**src/rtl/id_ex_reg.sv**
```systemverilog
// rtl/id_ex_reg.sv - ID/EX pipeline register with one-deep skid buffer and flush
// EX always sees the main entry; the skid entry only absorbs one instruction while EX stalls.

module id_ex_reg #(
   parameter int          DATA_W    = 32,
   parameter logic [4:0]  ALU_NO_OP = 5'd0
) (
   input  logic              clk,
   input  logic              rst,

   input  logic              id_valid_i,
   output logic              id_ready_o,
   input  logic [DATA_W-1:0] id_pc_i,
   input  logic [DATA_W-1:0] id_rs1_data_i,
   input  logic [DATA_W-1:0] id_rs2_data_i,
   input  logic [DATA_W-1:0] id_imm_i,
   input  logic [4:0]        id_rd_addr_i,
   input  logic [4:0]        id_rs1_addr_i,
   input  logic [4:0]        id_rs2_addr_i,
   input  logic [4:0]        cu_ALUctrl_i,
   input  logic              cu_reg_we_i,

   input  logic              ctrl_flush_i,

   input  logic              ex_ready_i,
   output logic              ex_valid_o,
   output logic [DATA_W-1:0] ex_pc_o,
   output logic [DATA_W-1:0] ex_rs1_data_o,
   output logic [DATA_W-1:0] ex_rs2_data_o,
   output logic [DATA_W-1:0] ex_imm_o,
   output logic [4:0]        ex_rd_addr_o,
   output logic [4:0]        ex_rs1_addr_o,
   output logic [4:0]        ex_rs2_addr_o,
   output logic [4:0]        ex_ALUctrl_o,
   output logic              ex_reg_we_o
);

   typedef enum logic [1:0] {
      EMPTY = 2'd0,
      ONE   = 2'd1,
      TWO   = 2'd2
   } state_t;

   typedef struct packed {
      logic [DATA_W-1:0] pc;
      logic [DATA_W-1:0] rs1_data;
      logic [DATA_W-1:0] rs2_data;
      logic [DATA_W-1:0] imm;
      logic [4:0]        rd_addr;
      logic [4:0]        rs1_addr;
      logic [4:0]        rs2_addr;
      logic [4:0]        alu_ctrl;
      logic              reg_we;
   } entry_t;

   state_t state;
   entry_t main_q;
   entry_t skid_q;
   entry_t in_d;
   logic   ready_q;
   logic   valid_q;
   logic   accept;
   logic   fire;

   // Turning the main entry into a bubble keeps stale data but kills its side effects.
   function automatic entry_t make_bubble(input entry_t e);
      entry_t b;
      b          = e;
      b.alu_ctrl = ALU_NO_OP;
      b.reg_we   = 1'b0;
      return b;
   endfunction

   function automatic entry_t reset_entry();
      entry_t r;
      r          = '0;
      r.alu_ctrl = ALU_NO_OP;
      return r;
   endfunction

   always_comb begin
      in_d          = '0;
      in_d.pc       = id_pc_i;
      in_d.rs1_data = id_rs1_data_i;
      in_d.rs2_data = id_rs2_data_i;
      in_d.imm      = id_imm_i;
      in_d.rd_addr  = id_rd_addr_i;
      in_d.rs1_addr = id_rs1_addr_i;
      in_d.rs2_addr = id_rs2_addr_i;
      in_d.alu_ctrl = cu_ALUctrl_i;
      in_d.reg_we   = cu_reg_we_i;
   end

   assign accept = id_valid_i & ready_q & ~ctrl_flush_i;
   assign fire   = valid_q & ex_ready_i;

   // Handshake flags are registered alongside state so neither depends on ex_ready_i.
   always_ff @(posedge clk or posedge rst) begin
      if (rst) begin
         state   <= EMPTY;
         ready_q <= 1'b1;
         valid_q <= 1'b0;
         main_q  <= reset_entry();
         skid_q  <= '0;
      end else if (ctrl_flush_i) begin
         state   <= EMPTY;
         ready_q <= 1'b1;
         valid_q <= 1'b0;
         main_q  <= make_bubble(main_q);
         skid_q  <= make_bubble(skid_q);
      end else begin
         case (state)
            EMPTY: begin
               if (accept) begin
                  state   <= ONE;
                  valid_q <= 1'b1;
                  main_q  <= in_d;
               end
            end
            ONE: begin
               if (accept && fire) begin
                  main_q <= in_d;
               end else if (accept) begin
                  state   <= TWO;
                  ready_q <= 1'b0;
                  skid_q  <= in_d;
               end else if (fire) begin
                  state   <= EMPTY;
                  valid_q <= 1'b0;
                  main_q  <= make_bubble(main_q);
               end
            end
            TWO: begin
               if (fire) begin
                  state   <= ONE;
                  ready_q <= 1'b1;
                  main_q  <= skid_q;
               end
            end
            default: begin
               state   <= EMPTY;
               ready_q <= 1'b1;
               valid_q <= 1'b0;
               main_q  <= make_bubble(main_q);
            end
         endcase
      end
   end

   assign id_ready_o    = ready_q;
   assign ex_valid_o    = valid_q;
   assign ex_pc_o       = main_q.pc;
   assign ex_rs1_data_o = main_q.rs1_data;
   assign ex_rs2_data_o = main_q.rs2_data;
   assign ex_imm_o      = main_q.imm;
   assign ex_rd_addr_o  = main_q.rd_addr;
   assign ex_rs1_addr_o = main_q.rs1_addr;
   assign ex_rs2_addr_o = main_q.rs2_addr;
   assign ex_ALUctrl_o  = main_q.alu_ctrl;
   assign ex_reg_we_o   = main_q.reg_we;

endmodule

```
**config.mk**
```make
export PLATFORM = asap7
export DESIGN_NAME = id_ex_reg
export DESIGN_NICKNAME = d
export VERILOG_FILES = /design/src/rtl/id_ex_reg.sv
export SDC_FILE = /design/constraint.sdc
export NUM_CORES = 1
export LEC_CHECK = 0
export BUFFER_PORTS_ARGS = -buffer_cell BUFx2_ASAP7_75t_R
export CORE_AREA = 3 3 20.8 28
export CORNER = BC
export DETAILED_ROUTE_END_ITERATION = 12
export DIE_AREA = 0 0 23.8 31
export GPL_TIMING_DRIVEN = 0
export HOLD_SLACK_MARGIN = 3.0
export PLACE_DENSITY_LB_ADDON = 0.3
export SYNTH_ARGS = -nofsm -noshare
export SYNTH_HDL_FRONTEND = slang
export SYNTH_SLANG_ARGS = --single-unit
```
**constraint.sdc**
```tcl
# times in ps, capacitances in fF
create_clock -name clk -period 1180 [get_ports clk]
set_input_delay 236 -clock clk [delete_from_list [all_inputs] [get_ports clk]]
set_output_delay 236 -clock clk [all_outputs]
set_load 2 [all_outputs]
```
; After elaboration in Yosys (flattened, before gate mapping)
; Index checks and enable logic that the tools add are counted.
[op_classes]
addsub = 0
mul = 0
div = 0
n_lt_le_gt_ge = 0
n_eq_ne = 17
shift = 0
n_mux = 29
bitwise_logic = 5
reduce_logical = 12
[ops]
columns = op, n
row1 = 2-to-1 mux 149 bit, 3
row2 = case mux 149 bit (3 select lines), 1
row3 = 2-to-1 mux 6 bit, 7
row4 = inequality test 3 bit (second input constant), 6
row5 = AND reduction 4 bit, 4
row6 = 2-to-1 mux 2 bit, 6
row7 = inequality test 2 bit (second input constant), 6
row8 = inequality test 4 bit (second input constant), 3
row9 = AND reduction 5 bit, 2
row10 = 2-to-1 mux 1 bit, 9
row11 = case mux 1 bit (3 select lines), 2
row12 = case mux 2 bit (3 select lines), 1
row13 = nonzero test 2 bit, 2
row14 = bitwise AND 1 bit, 3
row15 = AND reduction 3 bit, 1
row16 = nonzero test 3 bit, 1
row17 = == test 2 x 1 -> 1 bit (second input constant), 1
row18 = == test 2 bit (second input constant), 1
row19 = logical NOT 2 bit, 1
row20 = NOT 1 bit, 2
row21 = logical AND 1 bit, 1
[totals]
ff_bits = 302
latch_bits = 0
ram_bits = 0
rom_bits = 0
inputBits = 154
output_inout_bits = 151
memories = 0

; Logic depth before layout (Yosys ltp)
; Gate-level depths: netlist of the first run.
[depth]
word_depth = 6
depth_mapped = 9
mapped_depth_nobuf = 5

; Least setup slack after synthesis of the first run
; No wires, ideal clock.
[synth_path]
kind = input port to flip-flop
from = in ctrl_flush_i
to = reg main_q (netlist bit ex_imm_o[19])
arrival_ps = 368.3
t_required_ps = 1165.4
path_slack_ps = 797.1
cell_stages = 7
n_path_buf = 2
path_cell_list = INVx2 -> AND4x1 -> AO21x2 -> BUFx3 -> BUFx2 -> AO32x1 -> OA21x2
[synth_between]
elab_chain_len = 5
word_cells_on_any_way = 6
cone_classes = 2 x eq/ne / 2 x bitwise / 2 x reduce/logical
[synth_lines]
columns = element, line_no
row1 = from (decl), 23  ; input logic ctrl_flush_i,
row2 = NOT 1 bit (no line) *, --
row3 = bitwise AND 1 bit, 94  ; assign accept = id_valid_i & ready_q & ~ctrl_flush_i;
row4 = logical AND 1 bit, 121  ; if (accept && fire) begin
row5 = inequality test 2 bit (no line), --
row6 = AND reduction 5 bit (no line) *, --
row7 = to (signal assigned), 103  ; main_q <= reset_entry();
row8 = to (signal assigned), 122  ; main_q <= in_d;
row9 = to (signal assigned), 130  ; main_q <= make_bubble(main_q);
row10 = to (decl), 57  ; entry_t main_q;
; Every way passes the cells marked *; elsewhere a longest branch is shown, timed or not.
; A chain may end at the register's enable or synchronous reset.

; Final worst setup path of the first run
[layout_path]
from = reg valid_q, in the netlist ex_valid_o
to = out ex_valid_o
[layout_rtl]
columns = element, line_no
row1 = from (decl), 61  ; logic valid_q;
row2 = from (signal assigned), 102  ; valid_q <= 1'b0;
row3 = from (signal assigned), 108  ; valid_q <= 1'b0;
row4 = from (signal assigned), 116  ; valid_q <= 1'b1;
row5 = to (decl), 26  ; output logic ex_valid_o,
; No word-level cell between the ends.

==> impl_results.md, run 1 <==
- CP endpoint kind: output port
- CTS buffer count: 16
- Worst-path clk slew: between 10 and 15 ps
- Nets: 2315
- Row count: 91
- Initial drt markers: 416
- Status: finished clean
- Vias in the first global route: 15700
- Top Family by Delay on Critical Path: flip-flops
- Mapped Area: 217 sq um
- Yosys cell types: 24
- Multi-input logic area: 78.0 sq um
- VDD IR max: 1930 uV
- Clock Sinks: 302
- Unrepaired setup endpoints after global routing: no
- Slew margin rel.: ~60%
- CTS root buf: BUFx8
- H-tree levels: 1
- Number of fill cells in the layout: 2308
- Area growth from synthesis to layout: 22.4%
- Worst Hold Class: flop to flop
- Hold_buf cts: 0
- Sequential share of the synthesized area: 52.7%
- Fin. Hold Viols: 0
- Routed via count: 17300
- Drt first pass iters: 4
- Core Area: 437 sq um
- Commonest cells in the netlist: DFFASRHQNx1, INVx1, OA21x2, AO21x1, AO32x1
- First-pass GRT wire length: 9140 um
- Starting Density: between 40 and 50%
- Count leader, synth: DFFASRHQNx1
- P per Cell Area: 7040 nW/um^2
- FF-to-FF End: skid_q[76]
- Hold path endpoint: ex_ALUctrl_o[2]
- CTS tree: done
- WL M3: around 2900 um
- Port Buffers: 304
- Dominant cell type by area after synthesis: DFFASRHQNx1
- ANT cells: 0
- R2R cell count: 7
- Layout cell share with drive strength beyond 1: 36.3%
- CP arrival: approximately 150 ps
- Cells after synthesis: roughly 1500
- Ports: 305
- Postcts setup bufs: 0
- Register area: 114 sq um
- Congestion Overflow GR: 0
- Reg-to-Reg Start: state[0]
- Crit path buffers/inverters: 2
- Max FO, Critical Path: 6
- Via/cell ratio: 7.35
- Worst setup SP type: flop
- Placer congestion estimate: around 0.59
- Power, Total: ~0.0019 W
- DRC: 0
- DRT antenna net count: 0
- Slowest cell on crit path: DFFASRHQNx1
- Synthesized flop and latch total: 302
- Fmax: between 2000 and 3000 MHz
- Cell Chain, Critical Path: INVx2 > BUFx2
- Cts repair resizes: 0
- Gr usage total: around a tenth
- M4 WL: 984 um
- Largest net degree at the start of global routing: between 60 and 70
- Synth async-reset ratio: 100%
- Minimum clock period: 389 ps
- CTS max path bufs: 3
- R2r setup slk: 930 ps
- Top-area cell type share of the netlist area: 52.7%
- Clk_skew: 5.44 ps
- Leak: 114 nW
- Die height: 31 um
- Setup CP Type: flop to output port
- DRT M2 WL: 1980 um
- Die Wd: 23.8 um
- Critical Path RT: 944 ps
- Setup violations, final: 0
- Critical Path Max Stage Delay: 51 ps
- Later-pin clock latency in the skew report: 67 ps
- Hold_ws: about 39 ps
- Ys Warns: 1
- Final Cycle Share: about a third
- Max-slew violations: 0
- DRT Wirelength: ~6200 um
- HP Start: ex_ALUctrl_o[2]
- Die footprint: 738 sq um
- Top cells by area, synth: DFFASRHQNx1, OA21x2, AO21x1, AO32x1, INVx1
- Max Cap Viol: 0
- Ys flop type: DFFASRHQNx1
- HPWL after DPL: 4780 um
- Mean post-synth cell area: between 0.1 and 0.15 sq um
- Slew of the pin with the lowest slew margin: roughly 130 ps
- Routed length per instance: between 2 and 3 um
- Worst hold path depth: 1
[cell type report]
class | count | area share [%]
Sequential cell | 302 | 43.0
Multi-Input combinational cell | 779 | 29.3
Timing Repair Buffer | 309 | 8.93
Inverter | 305 | 5.05
Tie cell | 302 | 4.97
Buffer | 146 | 4.31
Clock buffer | 21 | 2.19
Tap cell | 182 | 2.00
Clock inverter | 3 | 0.203
[where the power goes]
part / total (W) / switching, W / internal, W
logic: 0.000877 / 0.000415 / 0.000462
registers: 0.000721 / 0.0000559 / 0.000666
clock network: 0.000274 / 0.000133 / 0.000141
total: 0.00187 / 0.000604 / 0.00127
[state kept, by name, summed over array words and instances, names as in the netlist]
register and count:
skid_q 149, ex_imm_o 32, ex_pc_o 32, ex_rs1_data_o 32
ex_rs2_data_o 32, ex_ALUctrl_o 5, ex_rd_addr_o 5, ex_rs1_addr_o 5
ex_rs2_addr_o 5, state 2, ex_reg_we_o 1, ex_valid_o 1
id_ready_o 1
[cell usage in the layout, fill, tap and decap left out, types with 5 or more instances in the layout]
cell type and instances:
AND2x2 5, AO22x1 6, AOI21x1 9, DFFASRHQNx1 302
INVx1 300, OAI22x1 6, BUFx16f 19, TIEHIx1 302
AO21x1 291, OA21x2 294, BUFx6f 10, BUFx2 436
AO32x1 152, BUFx8 5, NAND2x1 8
[routing by layer]
metal	global-route usage [%]	vias up	share of wire, %
M7	0	-	0
M6	0	0	0
M5	3.81	0	6.3
M4	5.16	191	16
M3	18.8	1407	46
M2	19.8	9472	32
M1	-	6189	-
[stage by stage]
| stage | cell area [sq um] | setup TNS (ps) | worst slack [ps] | instances | util, % |
|---|---|---|---|---|---|
| after floorplan | 231 | 0 | 165 | 1834 | - |
| after global placement | 258 | -8.36 | -8.36 | 2320 | 59.1 |
| after detailed placement | 260 | 0 | 743 | 2325 | 59.5 |
| after CTS | 266 | 0 | 789 | 2349 | 60.9 |
| after global routing | 266 | 0 | 785 | 2349 | 60.9 |
| final | 266 | 0 | 791 | 2349 | 60.9 |
[worst max path at each step]
stage | from | endpoint | slack [ps] | cells after the start
global placement | rst | id_ready_o | -8 | 2
CTS | ex_valid_o | ex_valid_o | 789 | 2
global route | ex_valid_o | ex_valid_o | 785 | 2
detailed placement | ex_ready_i | skid_q[76] | 743 | 8
finish | ex_valid_o | ex_valid_o | 791 | 2
floorplan | rst | id_ready_o | 165 | 1
[worst reg2reg max path, stage delays in order (launching register included)]
cell         delay, ps
DFFASRHQNx1         53
INVx1               20
OA21x2              18
BUFx2               25
NAND2x1             26
BUFx2               33
BUFx2               37
OA21x2              23
[logic make-up after synthesis]
family | count (synthesis) | share of synthesized area (%)
AOI/OAI and AO/OA | 761 | 35.1
other | 1 | 0.0201
buffers and inverters | 451 | 11.4
and+or+nand+nor | 18 | 0.785
DFF | 302 | 52.7
(Power assumes the default switching activity.)
==> run 2: changes to the inputs <==
==> constraint.sdc (replaced) <==
# times in ps, capacitances in fF
create_clock -name clk -period 350 [get_ports clk]
set_input_delay 70 -clock clk [delete_from_list [all_inputs] [get_ports clk]]
set_output_delay 70 -clock clk [all_outputs]
set_load 2 [all_outputs]
==> impl_results.md, run 2 (synthesis gave the netlist of run 1 again) <==
- Via/cell ratio: 7.39 (+0.53%)
- Largest net degree at the start of global routing: 88 (+44%)
- Core Area: 437 sq um (unchanged)
- CP dominant cell by count: BUFx2
- Commonest non-fill, non-tap cells in the layout: BUFx2, DFFASRHQNx1, TIEHIx1, INVx1, OA21x2
- CTS buffer count: 16 (unchanged)
- Vias in the first global route: 15500 (-1.1%)
- DRC: 0 (unchanged)
- Clock Sinks: 302 (unchanged)
- DRT antenna net count: 0 (unchanged)
- WL M3: 2810 um (-2.2%)
- Minimum clock period: 251 ps
- Slew of the pin with the lowest slew margin: 260 ps (+131 ps)
- Fin. Hold Viols: 0 (unchanged)
- Fmax: roughly 4000 MHz
- Routed via count: 17400 (+0.61%)
- Clk_skew: 5.98 ps (+0.547 ps)
- Max-slew violations: 0 (unchanged)
- Die height: 31 um (unchanged)
- Status: finished clean
- Leak: 114 nW (-0.33%)
- Placed cell area: 259 sq um (-0.23%)
- Postcts setup bufs: 0 (unchanged)
- Gr usage total: 9.64% (-0.030 points)
- Cts repair resizes: 0 (unchanged)
- Nets: 2313 (-0.086%)
- Final Cycle Share: 71.8%
- Critical Path Max Stage Delay: 54 ps (+2 ps)
- Area growth from synthesis to layout: 22.3% (about the same)
- Unrepaired setup endpoints after global routing: no
- VDD IR max: 5840 uV (+200%)
- M4 WL: 987 um (+0.30%)
- Drt first pass iters: 4 (unchanged)
- CTS root buf: BUFx8
- Final cell utilization of the core: 60.9% (about the same)
- Congestion Overflow GR: 0 (unchanged)
- First-pass GRT wire length: 9120 um (-0.24%)
- Biggest register: skid_q
- CTS max path bufs: 3 (unchanged)
- Design area: 266 sq um (about the same)
- ANT cells: 0 (unchanged)
- Later-pin clock latency in the skew report: 66 ps (about the same)
- DRT Wirelength: 6230 um (-0.11%)
- Slowest cell on crit path: DFFASRHQNx1
- Most common cell after layout, fill and taps aside: BUFx2
- H-tree levels: 1 (unchanged)
- Ports: 305 (unchanged)
- Die Wd: 23.8 um (unchanged)
- Routed length per instance: 2.65 um (-0.20%)
- Worst Hold Class: primary input to async pin
- Placer congestion estimate: 0.584 (-0.75%)
- Max reg flops: 149 (unchanged)
- Final worst slack: 98.7 ps (-693 ps)
- Max FO, Critical Path: 10 (+4)
- Initial drt markers: 501 (+20%)
- HPWL after DPL: 4720 um (-1.2%)
- Starting Density: 49.8% (unchanged)
- DRT M2 WL: 1960 um (-0.61%)
- CTS tree: done
- Die footprint: 738 sq um (unchanged)
- Port Buffers: 304 (unchanged)
- Cell Chain, Critical Path: INVx1 > OA21x2 > BUFx2 > NAND2x1 > BUFx2 > BUFx2 > OA21x2
- Worst-path clk slew: 15 ps (about the same)
- Layout cell share with drive strength beyond 1: 36.4% (+0.059 points)
- Hold_buf cts: 0 (unchanged)
- Slew margin rel.: 18.7% (-41 points)
- P per Cell Area: 23800 nW/um^2 (+240%)
- Row count: 91 (unchanged)
- CP endpoint kind: flop
- Worst setup SP type: flop
- Critical Path RT: 399 ps (-545 ps)
- Setup CP Type: flop to flop
- Pre-CTS setup slack: 80.6 ps (-663 ps)
- Max Cap Viol: 0 (unchanged)
- CP arrival: 300 ps (+147 ps)
- Setup violations, final: 0 (unchanged)
-- run 2: final cells by class --
class | instances | area (sq um)
buffer | 146 | 11.5
clock inverter | 2 | 0.423
inverter | 305 | 13.5
timing repair buffer | 307 | 23.1
tap | 182 | 5.31
fill | 2313 | 171
clock buffer | 26 | 6.30
tie | 302 | 13.2
multi-input combinational | 779 | 78.0
sequential | 302 | 114
-- run 2: stage by stage --
| stage | hold WS, ps | TNS, ps | cells | total power [W] |
|---|---|---|---|---|
| final | 10.3 | 0 | 2351 | 0.00633 |
| after global routing | 7.54 | 0 | 2351 | 0.00654 |
| after CTS | 8.62 | 0 | 2351 | 0.00635 |
| after detailed placement | 39.0 | 0 | 2323 | 0.00541 |
| after global placement | 38.7 | -897 | 2320 | 0.00539 |
| after floorplan | 37.3 | 0 | 1834 | 0.00475 |
-- run 2: where the power goes --
group          switching [W]  internal [W]
Sequential          0.000187       0.00225
Clock               0.000449      0.000500
Combinational        0.00139       0.00155
-- run 2: metal layers --
| metal | track usage (%) | share of wire [%] |
|---|---|---|
| M4 | 5.02 | 16 |
| M6 | 0 | 0 |
| M3 | 18.3 | 45 |
| M2 | 19.9 | 32 |
| M7 | 0 | 0 |
| M5 | 4.40 | 7.3 |
-- run 2: path summary, 6_finish.rpt --
kind                                 start         endpoint  slack [ps]  cells past startpoint
min reg2reg                ex_ALUctrl_o[1]  ex_ALUctrl_o[1]          39                      1
min in group clk              ctrl_flush_i         state[0]          12                      2
max reg2reg                       state[0]       skid_q[68]          99                      7
max in group asynchronous              rst       id_ready_o         154                      4
max                               state[0]       skid_q[68]          99                      7
min                                    rst     ex_imm_o[20]          10                      2
-- run 2: critical path, delay by kind of cell (launching register included) --
family	cells	cell delay, ps
AND/OR/NAND/NOR	1	24
AO/OA/AOI/OAI	2	38
flip-flops	1	54
buffers and inverters	4	108
